===== src/rtl/uart_cmd_bridge_pkg.sv =====
// Shared constants and FSM encoding for the UART command bridge.
// ST_CHK exists only when UART_BRIDGE_CHKSUM_EN is defined.
package uart_cmd_bridge_pkg;
   localparam logic [7:0] SYNC_BYTE = 8'hA5;
   localparam logic [7:0] CMD_WR    = 8'h01;
   localparam logic [7:0] CMD_RD    = 8'h02;
   localparam logic [7:0] RSP_ACK   = 8'h06;
   localparam logic [7:0] RSP_NAK   = 8'h15;

   typedef enum logic [2:0] {
      ST_SYNC,
      ST_CMD,
      ST_ADDR,
      ST_DATA,
`ifdef UART_BRIDGE_CHKSUM_EN
      ST_CHK,
`endif
      ST_EXEC,
      ST_RESP
   } state_t;
endpackage


===== src/rtl/uart_cmd_bridge_if.sv =====
// Byte streams (rx/tx), peripheral bus and error pulse of the bridge.
// master = bridge side, slave = UART/bus environment side.
interface uart_cmd_bridge_if #(parameter int ADDR_WIDTH = 32);
   logic [7:0]            rx_data;
   logic                  rx_valid;
   logic                  rx_ready;
   logic [7:0]            tx_data;
   logic                  tx_valid;
   logic                  tx_ready;
   logic [ADDR_WIDTH-1:0] bus_addr;
   logic [31:0]           bus_wdata;
   logic                  bus_we;
   logic                  bus_re;
   logic [31:0]           bus_rdata;
   logic                  frame_err;

   modport master (
      input  rx_data, rx_valid, tx_ready, bus_rdata,
      output rx_ready, tx_data, tx_valid, bus_addr, bus_wdata, bus_we, bus_re, frame_err
   );
   modport slave (
      output rx_data, rx_valid, tx_ready, bus_rdata,
      input  rx_ready, tx_data, tx_valid, bus_addr, bus_wdata, bus_we, bus_re, frame_err
   );
endinterface


===== src/rtl/uart_bridge_resp_ser.sv =====
// Response serialiser: header byte, optionally followed by a 32-bit word LE,
// each byte held on tx_data until accepted.
module uart_bridge_resp_ser (
   input  logic        clk,
   input  logic        rst_n,
   input  logic        load,
   input  logic [7:0]  hdr,
   input  logic        len5,
   input  logic [31:0] word,
   output logic [7:0]  tx_data,
   output logic        tx_valid,
   input  logic        tx_ready,
   output logic        done
);
   logic [31:0] sh;
   logic [2:0]  left;

   assign done = tx_valid && tx_ready && (left == 3'd0);

   always_ff @(posedge clk or negedge rst_n) begin
      if (!rst_n) begin
         tx_data  <= 8'h00;
         tx_valid <= 1'b0;
         sh       <= 32'h0;
         left     <= 3'd0;
      end else if (load) begin
         tx_valid <= 1'b1;
         tx_data  <= hdr;
         sh       <= word;
         left     <= len5 ? 3'd4 : 3'd0;
      end else if (tx_valid && tx_ready) begin
         if (left == 3'd0) begin
            tx_valid <= 1'b0;
         end else begin
            tx_data <= sh[7:0];
            sh      <= {8'h00, sh[31:8]};
            left    <= left - 3'd1;
         end
      end
   end
endmodule


===== src/rtl/uart_cmd_bridge.sv =====
// UART byte-stream to peripheral-bus command bridge (single 32-bit rd/wr).
// Define UART_BRIDGE_CHKSUM_EN to require and check the trailing XOR byte.
module uart_cmd_bridge
   import uart_cmd_bridge_pkg::*;
#(
   parameter int ADDR_WIDTH     = 32,
   parameter int TIMEOUT_CYCLES = 1_000_000
) (
   input  logic              clk,
   input  logic              rst_n,
   uart_cmd_bridge_if.master bif
);
   localparam int TW = $clog2(TIMEOUT_CYCLES + 1);

   state_t        state;
   logic [1:0]    bcnt;
   logic          is_wr;
   logic [31:0]   addr_sh;
   logic [31:0]   addr_nxt;
   logic [31:0]   data_nxt;
   logic [TW-1:0] to_cnt;
   logic          acc, in_frame;
   logic          ser_load, ser_len5, ser_done;
   logic [7:0]    ser_hdr;
   logic [31:0]   ser_word;

`ifdef UART_BRIDGE_CHKSUM_EN
   logic [7:0]  xor_acc;
   logic [31:0] data_sh;
   assign data_nxt = {bif.rx_data, data_sh[31:8]};
`else
   // Last data byte is taken straight from rx_data, so only 3 bytes are stored.
   logic [23:0] data_sh;
   assign data_nxt = {bif.rx_data, data_sh};
`endif

   assign addr_nxt     = {bif.rx_data, addr_sh[31:8]};
   assign bif.rx_ready = (state != ST_EXEC) && (state != ST_RESP);
   assign acc          = bif.rx_valid && bif.rx_ready;
   assign in_frame     = bif.rx_ready && (state != ST_SYNC);

   always_comb begin
      ser_load = 1'b0;
      ser_hdr  = RSP_NAK;
      ser_len5 = 1'b0;
      ser_word = 32'h0;
      if (state == ST_EXEC) begin
         ser_load = 1'b1;
         ser_hdr  = RSP_ACK;
         ser_len5 = !is_wr;
         ser_word = bif.bus_rdata;
      end else if (acc && state == ST_CMD && bif.rx_data != CMD_WR && bif.rx_data != CMD_RD) begin
         ser_load = 1'b1;
      end
`ifdef UART_BRIDGE_CHKSUM_EN
      else if (acc && state == ST_CHK && bif.rx_data != xor_acc) begin
         ser_load = 1'b1;
      end
`endif
   end

   always_ff @(posedge clk or negedge rst_n) begin
      if (!rst_n) begin
         state         <= ST_SYNC;
         bcnt          <= 2'd0;
         is_wr         <= 1'b0;
         addr_sh       <= 32'h0;
         data_sh       <= '0;
         to_cnt        <= '0;
         bif.bus_addr  <= '0;
         bif.bus_wdata <= 32'h0;
         bif.bus_we    <= 1'b0;
         bif.bus_re    <= 1'b0;
         bif.frame_err <= 1'b0;
`ifdef UART_BRIDGE_CHKSUM_EN
         xor_acc       <= 8'h00;
`endif
      end else begin
         bif.bus_we    <= 1'b0;
         bif.bus_re    <= 1'b0;
         bif.frame_err <= 1'b0;
         to_cnt        <= '0;
`ifdef UART_BRIDGE_CHKSUM_EN
         if (acc && state != ST_SYNC && state != ST_CHK) xor_acc <= xor_acc ^ bif.rx_data;
`endif
         // Idle gap inside a frame: abandon it silently apart from frame_err.
         if (in_frame && !acc && to_cnt == TW'(TIMEOUT_CYCLES - 1)) begin
            state         <= ST_SYNC;
            bif.frame_err <= 1'b1;
         end else begin
            if (in_frame && !acc) to_cnt <= to_cnt + 1'b1;
            case (state)
               ST_SYNC: if (acc && bif.rx_data == SYNC_BYTE) begin
                  state <= ST_CMD;
`ifdef UART_BRIDGE_CHKSUM_EN
                  xor_acc <= 8'h00;
`endif
               end
               ST_CMD: if (acc) begin
                  bcnt <= 2'd0;
                  if (bif.rx_data == CMD_WR || bif.rx_data == CMD_RD) begin
                     is_wr <= (bif.rx_data == CMD_WR);
                     state <= ST_ADDR;
                  end else begin
                     state         <= ST_RESP;
                     bif.frame_err <= 1'b1;
                  end
               end
               ST_ADDR: if (acc) begin
                  addr_sh <= addr_nxt;
                  bcnt    <= bcnt + 2'd1;
                  if (bcnt == 2'd3) begin
                     if (is_wr) state <= ST_DATA;
                     else begin
`ifdef UART_BRIDGE_CHKSUM_EN
                        state <= ST_CHK;
`else
                        state        <= ST_EXEC;
                        bif.bus_re   <= 1'b1;
                        bif.bus_addr <= addr_nxt[ADDR_WIDTH-1:0];
`endif
                     end
                  end
               end
               ST_DATA: if (acc) begin
                  data_sh <= data_nxt[31 -: $bits(data_sh)];
                  bcnt    <= bcnt + 2'd1;
                  if (bcnt == 2'd3) begin
`ifdef UART_BRIDGE_CHKSUM_EN
                     state <= ST_CHK;
`else
                     state         <= ST_EXEC;
                     bif.bus_we    <= 1'b1;
                     bif.bus_addr  <= addr_sh[ADDR_WIDTH-1:0];
                     bif.bus_wdata <= data_nxt;
`endif
                  end
               end
`ifdef UART_BRIDGE_CHKSUM_EN
               ST_CHK: if (acc) begin
                  if (bif.rx_data == xor_acc) begin
                     state        <= ST_EXEC;
                     bif.bus_we   <= is_wr;
                     bif.bus_re   <= !is_wr;
                     bif.bus_addr <= addr_sh[ADDR_WIDTH-1:0];
                     if (is_wr) bif.bus_wdata <= data_sh;
                  end else begin
                     state         <= ST_RESP;
                     bif.frame_err <= 1'b1;
                  end
               end
`endif
               ST_EXEC: state <= ST_RESP;
               ST_RESP: if (ser_done) state <= ST_SYNC;
               default: state <= ST_SYNC;
            endcase
         end
      end
   end

   uart_bridge_resp_ser u_ser (
      .clk      (clk),
      .rst_n    (rst_n),
      .load     (ser_load),
      .hdr      (ser_hdr),
      .len5     (ser_len5),
      .word     (ser_word),
      .tx_data  (bif.tx_data),
      .tx_valid (bif.tx_valid),
      .tx_ready (bif.tx_ready),
      .done     (ser_done)
   );
endmodule


===== src/flat_wrapper.sv =====
// flat-port wrapper written by rule: the top's interface ports become plain ports
module uart_cmd_bridge_flat import uart_cmd_bridge_pkg::*;
#(
   parameter int ADDR_WIDTH     = 32,
   parameter int TIMEOUT_CYCLES = 1_000_000
)
  (clk, rst_n, bif_rx_data, bif_rx_valid, bif_tx_ready, bif_bus_rdata, bif_rx_ready, bif_tx_data, bif_tx_valid, bif_bus_addr, bif_bus_wdata, bif_bus_we, bif_bus_re, bif_frame_err);
  uart_cmd_bridge_if #(.ADDR_WIDTH(ADDR_WIDTH)) bif_i ();
  input  logic clk;
  input  logic rst_n;
  input wire logic [$bits(bif_i.rx_data)-1:0] bif_rx_data;
  input wire logic [$bits(bif_i.rx_valid)-1:0] bif_rx_valid;
  input wire logic [$bits(bif_i.tx_ready)-1:0] bif_tx_ready;
  input wire logic [$bits(bif_i.bus_rdata)-1:0] bif_bus_rdata;
  output wire logic [$bits(bif_i.rx_ready)-1:0] bif_rx_ready;
  output wire logic [$bits(bif_i.tx_data)-1:0] bif_tx_data;
  output wire logic [$bits(bif_i.tx_valid)-1:0] bif_tx_valid;
  output wire logic [$bits(bif_i.bus_addr)-1:0] bif_bus_addr;
  output wire logic [$bits(bif_i.bus_wdata)-1:0] bif_bus_wdata;
  output wire logic [$bits(bif_i.bus_we)-1:0] bif_bus_we;
  output wire logic [$bits(bif_i.bus_re)-1:0] bif_bus_re;
  output wire logic [$bits(bif_i.frame_err)-1:0] bif_frame_err;
  assign bif_i.rx_data = bif_rx_data;
  assign bif_i.rx_valid = bif_rx_valid;
  assign bif_i.tx_ready = bif_tx_ready;
  assign bif_i.bus_rdata = bif_bus_rdata;
  assign bif_rx_ready = bif_i.rx_ready;
  assign bif_tx_data = bif_i.tx_data;
  assign bif_tx_valid = bif_i.tx_valid;
  assign bif_bus_addr = bif_i.bus_addr;
  assign bif_bus_wdata = bif_i.bus_wdata;
  assign bif_bus_we = bif_i.bus_we;
  assign bif_bus_re = bif_i.bus_re;
  assign bif_frame_err = bif_i.frame_err;
  uart_cmd_bridge #(.ADDR_WIDTH(ADDR_WIDTH), .TIMEOUT_CYCLES(TIMEOUT_CYCLES)) u_core (.clk(clk), .rst_n(rst_n), .bif(bif_i));
endmodule

===== config.mk =====
export PLATFORM = ihp-sg13g2
export DESIGN_NAME = uart_cmd_bridge_flat
export DESIGN_NICKNAME = d
export VERILOG_FILES = /design/src/rtl/uart_cmd_bridge_pkg.sv /design/src/rtl/uart_cmd_bridge_if.sv /design/src/rtl/uart_bridge_resp_ser.sv /design/src/rtl/uart_cmd_bridge.sv /design/src/flat_wrapper.sv
export SDC_FILE = /design/constraint.sdc
export NUM_CORES = 1
export LEC_CHECK = 0
export BUFFER_PORTS_ARGS = -buffer_cell sg13g2_buf_2
export CORE_MARGIN = 20
export CORE_UTILIZATION = 40
export DETAILED_ROUTE_END_ITERATION = 8
export HOLD_SLACK_MARGIN = 0.05
export MAX_ROUTING_LAYER = Metal4
export SKIP_CTS_REPAIR_TIMING = 1
export SYNTH_ARGS = -nofsm -noshare
export SYNTH_HDL_FRONTEND = slang
export SYNTH_SLANG_ARGS = --single-unit

===== constraint.sdc =====
create_clock -name clk -period 2.14 [get_ports clk]
set_clock_uncertainty 0.15 [all_clocks]
set_input_delay 0.107 -clock clk [delete_from_list [all_inputs] [get_ports clk]]
set_output_delay 0.107 -clock clk [all_outputs]
set_load 0.05 [all_outputs]

======== After elaboration in Yosys (flattened, before gate mapping) ========
Cells that the tools add are included.
storage, ports and cells
  logic and storage cells ................. 132
  memory bits (read-only) ................. 0
  output and inout bits ................... 77
  register bits ........................... 193
  bits in latches ......................... 0
  RAM bits ................................ 0
  memories kept ........................... 0
cells by class
  eq/ne operators ......................... 29
  shifts and indexed selects .............. 0
  bitwise operators ....................... 1
  magnitude comparators ................... 0
  div/mod/pow operators ................... 0
  $mul .................................... 0
  $add $sub $neg .......................... 3
  muxes and demuxes ....................... 53
  reductions and logical operators ........ 31
operators by type and width
  kind                                                   number
  2-to-1 mux 32 bit                                      9
  case mux 32 bit (2 select lines)                       1
  2-to-1 mux 3 bit                                       14
  2-to-1 mux 20 bit                                      2
  2-to-1 mux 8 bit                                       3
  adder 20 x 1 -> 20 bit, second input constant          1
  equality test 20 bit, second input constant            1
  2-to-1 mux 1 bit                                       19
  inequality test 3 x 1 -> 1 bit, second input constant  6
  case mux 3 bit (6 select lines)                        1
  inequality test 2 x 1 -> 1 bit, second input constant  7
  AND reduction 7 bit                                    2
  AND reduction 4 bit                                    3
  logical AND 1 bit                                      11
  equality test 8 x 1 -> 1 bit, second input constant    1
  equality test 8 x 2 -> 1 bit, second input constant    1
  equality test 8 bit, second input constant             1
  inequality test 8 x 1 -> 1 bit, second input constant  1
  inequality test 8 x 2 -> 1 bit, second input constant  1
  nonzero test 2 bit                                     4
  equality test 3 x 2 -> 1 bit, second input constant    2
  equality test 3 bit, second input constant             2
  logical NOT 3 bit                                      2
  inequality test 3 bit, second input constant           2
  16 further kinds                                       20

======== Depth between registers and ports, before layout ========
Gate-level depths: netlist of the first run.
  depth after elaboration ................. 10
  depth in mapped cells ................... 9

======== By module ========
From an unflattened synthesis of the first run, not the netlist that was laid out.
unflattened totals
  cells, all modules ...................... 812
  area total of the unflattened synthesis .. 16741.9 um^2
modules (own cells, without submodules)
  module                cells an instance  area each (um^2)  times used
  uart_cmd_bridge       535                12350.5           1
  uart_bridge_resp_ser  277                4391.5            1

======== Worst setup path after synthesis of the first run ========
OpenSTA, ideal clock, no wires.
  kind .................................... flip-flop to flip-flop
  start ................................... register u_core.state[2]
  end ..................................... register u_core.u_ser.sh[15]
  clock period less this slack ............ 1316 ps
  cell stages (with the launch flop) ...... 7
  data required time ...................... 1863 ps
  data arrival time ....................... 1039 ps
  slack ................................... 824 ps
  path buffers ............................ 2
  path through ............................ dfrbpq_1 nand2b_1 nor2_1 buf_1 buf_1 nand2_1 a22oi_1
on the way
  longest elaborated chain between the ends .. 10
  elaborated cells on any way between the ends .. 16
  those cells by class .................... eq/ne: 5; mux: 4; reduce/logical: 7
RTL lines
  element                                                                                       line                        source
  start: declaration                                                                            uart_cmd_bridge.sv:15       state_t state;
  start signal: assignment                                                                      uart_cmd_bridge.sv:64       state <= ST_SYNC;
  start signal: assignment                                                                      uart_cmd_bridge.sv:88       state <= ST_SYNC;
  start signal: assignment                                                                      uart_cmd_bridge.sv:94       state <= ST_CMD;
  inequality test 3 bit                                                                         uart_cmd_bridge.sv:38       assign bif.rx_ready = (state != ST_EXEC) && (state != ST_RESP);
  logical AND 1 bit (*)                                                                         uart_cmd_bridge.sv:38
  net bif_rx_ready                                                                              flat_wrapper.sv:15          output wire logic [$bits(bif_i.rx_ready)-1:0] bif_rx_ready;
  logical AND 1 bit (*)                                                                         uart_cmd_bridge.sv:39       assign acc = bif.rx_valid && bif.rx_ready;
  logical AND 1 bit (*) (3 in series)                                                           uart_cmd_bridge.sv:52       end else if (acc && state == ST_CMD && bif.rx_data != CMD_WR && bif.rx_data != CMD_RD) begin
  2-to-1 mux 1 bit (*)                                                                          uart_cmd_bridge.sv:52
  2-to-1 mux 1 bit (*)                                                                          uart_cmd_bridge.sv:47       if (state == ST_EXEC) begin
  inequality test 2 x 1 -> 1 bit (no source line) / nonzero test 2 bit (equally long branches)  -
  AND reduction 2 bit (no source line)                                                          -
  end signal: assignment                                                                        uart_bridge_resp_ser.sv:29  sh <= word;
  end signal: assignment                                                                        uart_bridge_resp_ser.sv:36  sh <= {8'h00, sh[31:8]};
  end: declaration                                                                              uart_bridge_resp_ser.sv:15  logic [31:0] sh;
Mark *: on every way through the listed nets, which the timed path passes. The rest lies on a longest branch.
A chain may end at the register's enable or synchronous reset.

======== Worst setup path after layout of the first run ========
  start ................................... register u_core.state[1]
  end ..................................... register u_core.u_ser.sh[11]
on the way
  longest elaborated chain between the ends .. 10
  elaborated cells on any way between the ends .. 16
  those cells by class .................... eq/ne: 5; mux: 4; reduce/logical: 7
RTL lines
  element                                                                                       line
  inequality test 3 bit                                                                         uart_cmd_bridge.sv:38
  logical AND 1 bit                                                                             uart_cmd_bridge.sv:38
  logical AND 1 bit                                                                             uart_cmd_bridge.sv:39
  logical AND 1 bit (3 in series)                                                               uart_cmd_bridge.sv:52
  2-to-1 mux 1 bit                                                                              uart_cmd_bridge.sv:52
  2-to-1 mux 1 bit                                                                              uart_cmd_bridge.sv:47
  inequality test 2 x 1 -> 1 bit (no source line) / nonzero test 2 bit (equally long branches)  -
  AND reduction 2 bit (no source line)                                                          -
Several ways; a longest one is shown, not always the timed one.

==> impl_metrics.yaml, run 1 <==
power_and_ir_drop:
  p_clk_share_pct: 32.0
  power_leakage_nw: 1320
  p_int_w: 0.00821
  ir_drop_mv: 6.56
  switching_share_pct: 20.1
  p_per_area_nw_per_um2: 540
  p_switching_w: 0.00206
  seq_power_share_pct: 55.1
  pwr-share-comb_pct: 12.9
place:
  port_buffers: 120
  place_ws_ps: 377
  dp_hpwl_mm: 20.8
  gp_congestion: 0.665
synth:
  yosysTopAreaCellShare_pct: 60.7
  synthCells: 757
  synth_largest_area_cell: "dfrbpq_1"
  ys_seq_area_share_pct: 60.7
  synth.distinct_cells: 35
  synthTopCellsByArea: "dfrbpq_1 (61%), mux2_1 (10%), a21oi_1 (4.5%)"
  syn_area_per_cell_um2: 20.6
  syn-num-nets: 801
  yosysWarningCount: 1
  synth_area_um2: 15600
  ys_seq_elements: 193
layout:
  fin_util_pct: 50.1
  multi_input_area_um2: 5240
  n_antenna_cell: 0
  num-fill-cells: 2081
  syn2layout_area_growth_pct: 22.1
  layout_commonest_cell: "dfrbpq_1"
  fin_nets: 1066
  drive_gt1_share_pct: 18.9
  register_area_um2: 9450
  mostFrequentLayoutCells: "dfrbpq_1 (193), buf_2 (126), mux2_1 (89)"
route:
  drt_pass1_iterations: 4
  vias_per_cell: 5.99
  drt_iter0_markers: 158
  detail-route-antenna-nets: 0
  wl_mm: 28.4
  drc: 0
  vias: 6117
  wl_metal2_mm: 14.8
  metal3_length_mm: 13.4
  wl_per_cell_um: 27.9
  wl_metal4_um: 227
run_status:
  violations: "max-fanout violations"
  status: "complete, but fails checks"
die:
  ios: 121
  die_w_um: 237
  fp.dieH_um: 237
  tapCellCount: 0
  initial_core_util_pct: 41.0
  dieArea_um2: 56300
  core_area_um2: 37900
  rows: 51
critical_path:
  slowest_stage: "nor2_1"
  crit_chain: "buf_1 -> nand2b_1 -> nor2_1 -> buf_1 -> buf_1 -> nand2_1 -> a22oi_1"
  start_kind: "register"
  cp.arrival_ps: 1800
  crit_family: "simple AND/OR/NAND/NOR gates"
  slowest_delay_ps: 300
  cp_num_buf_inv: 3
  cp_common_cell: "buf_1"
  critPathCaptureType: "register"
  reg2reg_slack_ps: 430
  worstSetupPathType: "register to register"
  path_max_fanout: 8
  required_ps: 2230
timing:
  finalWorstSetupSlack_ps: 434
  finalCriticalPeriod_ps: 1710
  fmax_mhz: 586
  rsz0062_at_grt: "no"
  timing.final.crit_share_pct: 79.7
  slew_headroom_pct: 79.0
  setup_violations: 0
  drv_fanout: 1
  worst_pin_slew_ps: 528
  hold_viol: 0
  drv_slew: 0
  tns_ps: 0
global_route:
  gr-usage-all-layers_pct: 9.15
  grt_pass1_vias: 6532
  grt_max_degree: 17
  grt_pass1_wl_mm: 43.4
  grt_overflow_total: 0
  antenna_found_initial: 0
clock_network:
  clk_pin_slew_ps: 30
  clock_latency_ps: 370
  cts.htree.levels: 5
  tritoncts: "done"
  cts_made_buffers: 49
  ctsLongestPathBuffers: 3
  cts-root-buf: "buf_8"
  cts_sinks: 193
hold_path:
  hp-class: "primary input to register"
job:
  cap_viol_max_count: 0
==> worst paths after layout <==
| check | cells after the start | start | to |
|---|---|---|---|
| max in group asynchronous | 5 | rst_n | u_core.addr_sh[13]$_DFFE_PN0P_ |
| max reg2reg | 7 | u_core.state[1]$_DFFE_PN0P_ | u_core.u_ser.sh[11]$_DFFE_PN0P_ |
| min in group asynchronous | 3 | rst_n | u_core.u_ser.sh[26]$_DFFE_PN0P_ |
| min | 4 | bif_bus_rdata[22] | u_core.u_ser.sh[22]$_DFFE_PN0P_ |
| max | 7 | u_core.state[1]$_DFFE_PN0P_ | u_core.u_ser.sh[11]$_DFFE_PN0P_ |
| min reg2reg | 2 | u_core.u_ser.sh[3]$_DFFE_PN0P_ | u_core.u_ser.tx_data[3]$_DFFE_PN0P_ |
==> power by group through the flow <==
stage          clock (W)  combinational (W)  sequential (W)
2_1_floorplan          0           0.000904         0.00577
3_5_place_dp           0            0.00127         0.00570
4_1_cts          0.00333            0.00127         0.00566
5_1_grt          0.00348            0.00148         0.00569
6_report         0.00329            0.00132         0.00566
3_3_place_gp           0            0.00125         0.00569
==> registers in the layout, summed over array words and instances (netlist names), 2 cells and up <==
register	count
u_core.addr_sh	32
u_core.bif.bus_addr	32
u_core.bif.bus_wdata	32
u_core.u_ser.sh	32
u_core.data_sh	24
u_core.to_cnt	20
u_core.u_ser.tx_data	8
u_core.state	3
u_core.u_ser.left	3
u_core.bcnt	2
==> cells in the mapped netlist <==
library cell / number
xnor2_1: 6
nand4_1: 9
buf_2: 21
and4_1: 3
nand2b_1: 7
nand2_1: 51
buf_1: 9
or4_1: 1
nand2_2: 2
nor2_1: 61
nand3b_1: 1
xor2_1: 13
buf_8: 14
a21oi_1: 77
nor4_1: 2
nand3_1: 9
mux2_1: 89
inv_1: 39
nor3_2: 3
dfrbpq_1: 193
a21o_1: 5
nor2b_1: 6
nor2_2: 4
a221oi_1: 2
and3_1: 3
buf_4: 5
o21ai_1: 37
nor2b_2: 1
and4_2: 1
a21oi_2: 1
nor4_2: 1
a22oi_1: 35
or3_1: 2
nor3_1: 5
and2_1: 39
==> cell type report <==
class	count	area share (%)
Timing Repair Buffer	263	13.6
Clock buffer	49	7.91
Multi-Input combinational cell	476	27.6
Sequential cell	193	49.7
Inverter	39	1.12
Clock inverter	1	0.0286
==> tightest hold or removal path: stages <==
cell	delay [ps]
dlygate4sd3_1	360
buf_2	70
nand2_1	30
a22oi_1	50
==> metal layers <==
metal,track usage [%],vias to the layer above,part of all wire (%)
Metal5,-,-,0
Metal2,15.3,2797,52
Metal1,-,3279,-
Metal3,11.5,41,47
Metal4,0,0,0.80
==> kinds of logic (layout without fill, tap and decap cells) <==
logic type	Yosys count	in the layout	share of synthesized area [%]
XOR/XNOR	19	19	1.77
multiplexers	89	89	10.4
AO/OA/AOI/OAI	157	157	9.77
AND/OR/NAND/NOR	211	211	11.8
buffers and inverters	88	352	5.59
flip-flops	193	193	60.7
==> metrics by stage <==
step / area, um^2 / std cells / total power [W] / hold WS (ps)
after floorplan: 15600 / 757 / 0.00668 / 54.0
after global placement: 16800 / 927 / 0.00694 / 130
after CTS: 18300 / 977 / 0.0103 / -264
final: 19000 / 1021 / 0.0103 / 130
after global routing: 19000 / 1021 / 0.0107 / 93.8
after detailed placement: 16800 / 927 / 0.00697 / 131
Power figures use the tool's default switching activity.
==> run 2: changes to the inputs <==
--- a/config.mk
+++ b/config.mk
@@ -5,6 +5,7 @@
 export SDC_FILE = /design/constraint.sdc
 export NUM_CORES = 1
 export LEC_CHECK = 0
+export ABC_AREA = 1
 export BUFFER_PORTS_ARGS = -buffer_cell sg13g2_buf_2
 export CORE_MARGIN = 20
 export CORE_UTILIZATION = 40
==> constraint.sdc (replaced) <==
create_clock -name clk -period 1.48 [get_ports clk]
set_clock_uncertainty 0.15 [all_clocks]
set_input_delay 0.074 -clock clk [delete_from_list [all_inputs] [get_ports clk]]
set_output_delay 0.074 -clock clk [all_outputs]
set_load 0.05 [all_outputs]
==> impl_metrics.yaml, run 2 <==
clock_network:
  clock_latency_ps: 370
  tritoncts: "done"
  clk_pin_slew_ps: 30
  cts.htree.levels: 5
  cts_sinks: 193
  cts-root-buf: "buf_8"
  ctsLongestPathBuffers: 3
  cts_made_buffers: 49
timing:
  drv_fanout: 1
  hold_slack_ps: 101
  finalCriticalPeriod_ps: 1600
  timing.final.crit_share_pct: 108
  slew_headroom_pct: 89.8
  setup_violations: 41
  drv_slew: 0
  hold_viol: 0
  worst_pin_slew_ps: 255
  fmax_mhz: 624
  tns_ps: -1310
  finalWorstSetupSlack_ps: -122
  rsz0062_at_grt: "yes"
critical_path:
  start_kind: "register"
  path_max_fanout: 3
  required_ps: 1590
  worstSetupPathType: "register to register"
  cp.arrival_ps: 1710
  critPathCaptureType: "register"
global_route:
  grt_pass1_wl_mm: 46.5
  gr-usage-all-layers_pct: 9.94
  antenna_found_initial: 0
  grt_max_degree: 17
  grt_pass1_vias: 7316
  grt_overflow_total: 0
layout:
  syn2layout_area_growth_pct: 31.4
  register_area_um2: 9460
  layout_commonest_cell: "dfrbpq_1"
  multi_input_area_um2: 4790
  n_antenna_cell: 0
  mostFrequentLayoutCells: "dfrbpq_1 (189), nand2_1 (161), buf_2 (161)"
  drive_gt1_share_pct: 21.9
  fin_cells: 1265
  num-fill-cells: 1992
  fin_util_pct: 54.3
  fin_nets: 1310
run_status:
  status: "complete, but fails checks"
  violations: "max-fanout violations, negative setup slack"
route:
  vias: 7134
  drt_pass1_iterations: 4
  vias_per_cell: 5.64
  drt_iter0_markers: 345
  detail-route-antenna-nets: 0
  wl_mm: 30.8
  wl_per_cell_um: 24.4
  drc: 0
die:
  initial_core_util_pct: 41.3
  tapCellCount: 0
  dieArea_um2: 55100
  core_area_um2: 36700
  die_w_um: 235
  rows: 50
  fp.dieH_um: 235
  ios: 121
synth:
  synth_area_um2: 15200
  syn_area_per_cell_um2: 16.7
  synth-simple-area-share_pct: 16.4
  synthXorXnorAreaFrac_pct: 0
  ys_seq_area_share_pct: 62.3
  synth_comb_area_leader: "simple AND/OR/NAND/NOR gates"
  yosysMostFrequentCell: "dfrbpq_1"
  synthMuxAreaShare_pct: 0
  synthCells: 909
  yosysWarningCount: 1
  ys_dominant_reg_cell: "dfrbpq_1"
  yosysTopAreaCellShare_pct: 62.3
  synth.distinct_cells: 23
  synth_top_cells_by_count: "dfrbpq_1 (193), nand2_1 (166), o21ai_1 (154)"
  ys_seq_elements: 193
  syn-num-nets: 953
  synth_largest_area_cell: "dfrbpq_1"
  synth-compound-area-share_pct: 14.4
  synthTopCellsByArea: "dfrbpq_1 (62%), o21ai_1 (9.2%), nand2_1 (7.9%)"
hold_path:
  hp-class: "primary input to register"
power_and_ir_drop:
  power_leakage_nw: 1190
  p_per_area_nw_per_um2: 785
  ir_drop_mv: 16.9
place:
  place_ws_ps: -152
  dp.cells: 1161
  gp_congestion: 0.648
  port_buffers: 120
  dp_hpwl_mm: 23.2
job:
  cap_viol_max_count: 0
[run 2: kinds of logic (layout without fill, tap and decap cells)]
kind of cell | Yosys count | in the layout
flops | 193 | 193
buf+inv | 164 | 520
simple gates | 316 | 316
compound gates | 236 | 236
[run 2: worst paths after layout]
kind / from / end / slack (ps) / cells after the start
max reg2reg: u_core.to_cnt[1]$_DFF_PN0_ / u_core.to_cnt[18]$_DFF_PN0_ / -120 / 10
max: u_core.to_cnt[1]$_DFF_PN0_ / u_core.to_cnt[18]$_DFF_PN0_ / -120 / 10
min: bif_rx_data[0] / u_core.is_wr$_DFFE_PN0P_ / 100 / 7
max in group asynchronous: rst_n / u_core.u_ser.sh[5]$_DFFE_PN0P_ / 410 / 5
min reg2reg: u_core.data_sh[9]$_DFFE_PN0P_ / u_core.data_sh[1]$_DFFE_PN0P_ / 130 / 2
min in group asynchronous: rst_n / u_core.to_cnt[16]$_DFF_PN0_ / 380 / 3
[run 2: layer usage]
layer | wire [um] | share of wire [%] | global-route usage, %
Metal4 | 266 | 0.86 | 0
Metal3 | 13700 | 44 | 11.9
Metal5 | 0 | 0 | -
Metal2 | 16900 | 55 | 17.4
[run 2: critical path: stages, from the launching register on]
cell      delay, ps
dfrbpq_2        190
nand2_2          60
nor3_2           80
nand4_1         180
nor3_2          120
nand4_1         170
nor3_2          110
nand3_1         170
nor3_2          110
buf_1           110
nor2_2           30
[run 2: layout make-up]
class                      count  area share (%)
sequential                   193            47.5
multi-input combinational    552            24.0
timing repair buffer         355            17.7
clock buffer                  49            7.55
inverter                     115            3.23
clock inverter                 1          0.0273
[run 2: power by group]
part	switching [W]	internal [W]	total (W)
Clock	0.00157	0.00321	0.00478
Sequential	0.000254	0.00809	0.00834
Combinational	0.00154	0.000995	0.00253
[run 2: through the flow]
stage	instance area [um^2]	power (W)
after floorplan	15200	0.00983
after global placement	17500	0.0107
after detailed placement	17500	0.0108
after CTS	19000	0.0156
after global routing	19900	0.0163
final	19900	0.0157
==> run 3: changes to the inputs <==
--- a/config.mk
+++ b/config.mk
@@ -13,6 +13,7 @@
 export HOLD_SLACK_MARGIN = 0.05
 export MAX_ROUTING_LAYER = Metal4
 export SKIP_CTS_REPAIR_TIMING = 1
+export SKIP_LAST_GASP = 1
 export SYNTH_ARGS = -nofsm -noshare
 export SYNTH_HDL_FRONTEND = slang
 export SYNTH_SLANG_ARGS = --single-unit
==> impl_metrics.yaml, run 3 (synthesis gave the netlist of run 2 again) <==
run_status:
  violations: "max-fanout violations, negative setup slack"
  status: "complete, but fails checks"
global_route:
  antenna_found_initial: 0
  grt_pass1_vias: 7316
  grt_pass1_wl_mm: 46.5
  gr-usage-all-layers_pct: 9.94
  grt_overflow_total: 0
  grt_max_degree: 17
critical_path:
  ff2ff_path_depth: 10
  path_max_fanout: 3
  cp.arrival_ps: 1710
  required_ps: 1590
  worstSetupPathType: "register to register"
  critPathCaptureType: "register"
  crit_chain: "nand2_2 -> nor3_2 -> nand4_1 -> nor3_2 -> nand4_1 -> nor3_2 -> nand3_1 -> nor3_2 -> buf_1 -> nor2_2"
  slowest_stage: "dfrbpq_2"
  reg2reg_from: "u_core.to_cnt[1]$_DFF_PN0_"
  timing.rr.end: "u_core.to_cnt[18]$_DFF_PN0_"
  cp_common_cell: "nor3_2"
  slowest_delay_ps: 190
  start_kind: "register"
  reg2reg_slack_ps: -120
die:
  fp.dieH_um: 235
  core_area_um2: 36700
  dieArea_um2: 55100
  rows: 50
  tapCellCount: 0
  die_w_um: 235
  ios: 121
  initial_core_util_pct: 41.3
timing:
  drv_slew: 0
  finalWorstSetupSlack_ps: -123
  timing.final.crit_share_pct: 108
  rsz0062_at_grt: "yes"
  finalCriticalPeriod_ps: 1600
  fmax_mhz: 624
  setup_violations: 31
  hold_slack_ps: 78.7
  worst_pin_slew_ps: 255
  slew_headroom_pct: 89.8
  drv_fanout: 1
  hold_viol: 0
place:
  dp.cells: 1161
  gp_congestion: 0.648
  post_dp_cell_area_um2: 17500
  dp_hpwl_mm: 23.2
  port_buffers: 120
route:
  drc: 0
  drt_pass1_iterations: 4
  vias: 7138
  detail-route-antenna-nets: 0
  wl_per_cell_um: 24.3
  drt_iter0_markers: 338
  vias_per_cell: 5.64
  wl_mm: 30.8
clock_network:
  tritoncts: "done"
  cts.htree.levels: 5
  clk_pin_slew_ps: 30
  cts-root-buf: "buf_8"
  cts_made_buffers: 49
  ctsLongestPathBuffers: 3
  cts_sinks: 193
  clock_latency_ps: 370
layout:
  fin_area_um2: 19900
  n_antenna_cell: 0
  syn2layout_area_growth_pct: 31.3
  fin_nets: 1310
  fin_cells: 1265
  mostFrequentLayoutCells: "dfrbpq_1 (189), nand2_1 (162), buf_2 (161)"
  layout_commonest_cell: "dfrbpq_1"
  drive_gt1_share_pct: 21.7
hold_path:
  hp-class: "primary input to register"
  whs_endpoint: "u_core.is_wr$_DFFE_PN0P_"
  min_path_cells: 7
  min_from: "bif_rx_data[0]"
power_and_ir_drop:
  power_leakage_nw: 1190
  fin_total_pwr_w: 0.0156
  ir_drop_mv: 16.9
  p_per_area_nw_per_um2: 786
job:
  cap_viol_max_count: 0
==> run 3: cell types whose count changed in the layout (fill, tap and decap cells not counted) <==
cell,change
nand2_1,+1
nand2_2,-1
nor2_1,+1
nor2_2,-1
nor3_1,+1
nor3_2,-1
==> run 3: worst max-delay path by stage <==
| stage | cells after the start | slack, ps | startpoint | endpoint |
|---|---|---|---|---|
| finish | 10 | -120 | u_core.to_cnt[1]$_DFF_PN0_ | u_core.to_cnt[18]$_DFF_PN0_ |
| global route | 10 | -240 | u_core.to_cnt[1]$_DFF_PN0_ | u_core.to_cnt[17]$_DFF_PN0_ |
| CTS | 10 | -120 | u_core.to_cnt[1]$_DFF_PN0_ | u_core.to_cnt[18]$_DFF_PN0_ |
| detailed placement | 15 | -150 | bif_rx_data[6] | u_core.u_ser.sh[0]$_DFFE_PN0P_ |
| global placement | 14 | -100 | bif_rx_data[6] | u_core.u_ser.tx_data[6]$_DFFE_PN0P_ |
| floorplan | 10 | -10 | u_core.to_cnt[0]$_DFF_PN0_ | u_core.to_cnt[18]$_DFF_PN0_ |
==> run 3: per-layer routing <==
metal	vias to the layer above	GRT usage, %	routed length, um
Metal3	78	11.9	13600
Metal1	3852	-	-
Metal5	-	-	0
Metal2	3208	17.4	16600
Metal4	0	0	509
==> run 3: where the power goes <==
part           switching [W]  internal [W]
combinational        0.00153      0.000992
sequential          0.000253       0.00809
clock                0.00157       0.00321
==> run 3: area by class of cell <==
type	count	area (um^2)
timing repair buffer	355	3530
clock inverter	1	5.44
sequential	193	9460
multi-input combinational	552	4780
fill	1995	16800
inverter	115	644
clock buffer	49	1500
==> run 3: worst max-delay path, delay by kind of cell (launching register included) <==
family / cells / cell delay, ps
DFF: 1 / 190
and+or+nand+nor: 9 / 1030
buffers and inverters: 1 / 110
==> run 3: metrics by stage <==
stage          util (%)  setup slack (ps)  TNS (ps)
4_1_cts            51.7              -121      -601
3_3_place_gp       47.6             -98.3     -3420
6_report           54.2              -123      -928
5_1_grt            54.2              -239     -8000
3_5_place_dp       47.6              -152     -5000
2_1_floorplan         -             -13.3     -13.3
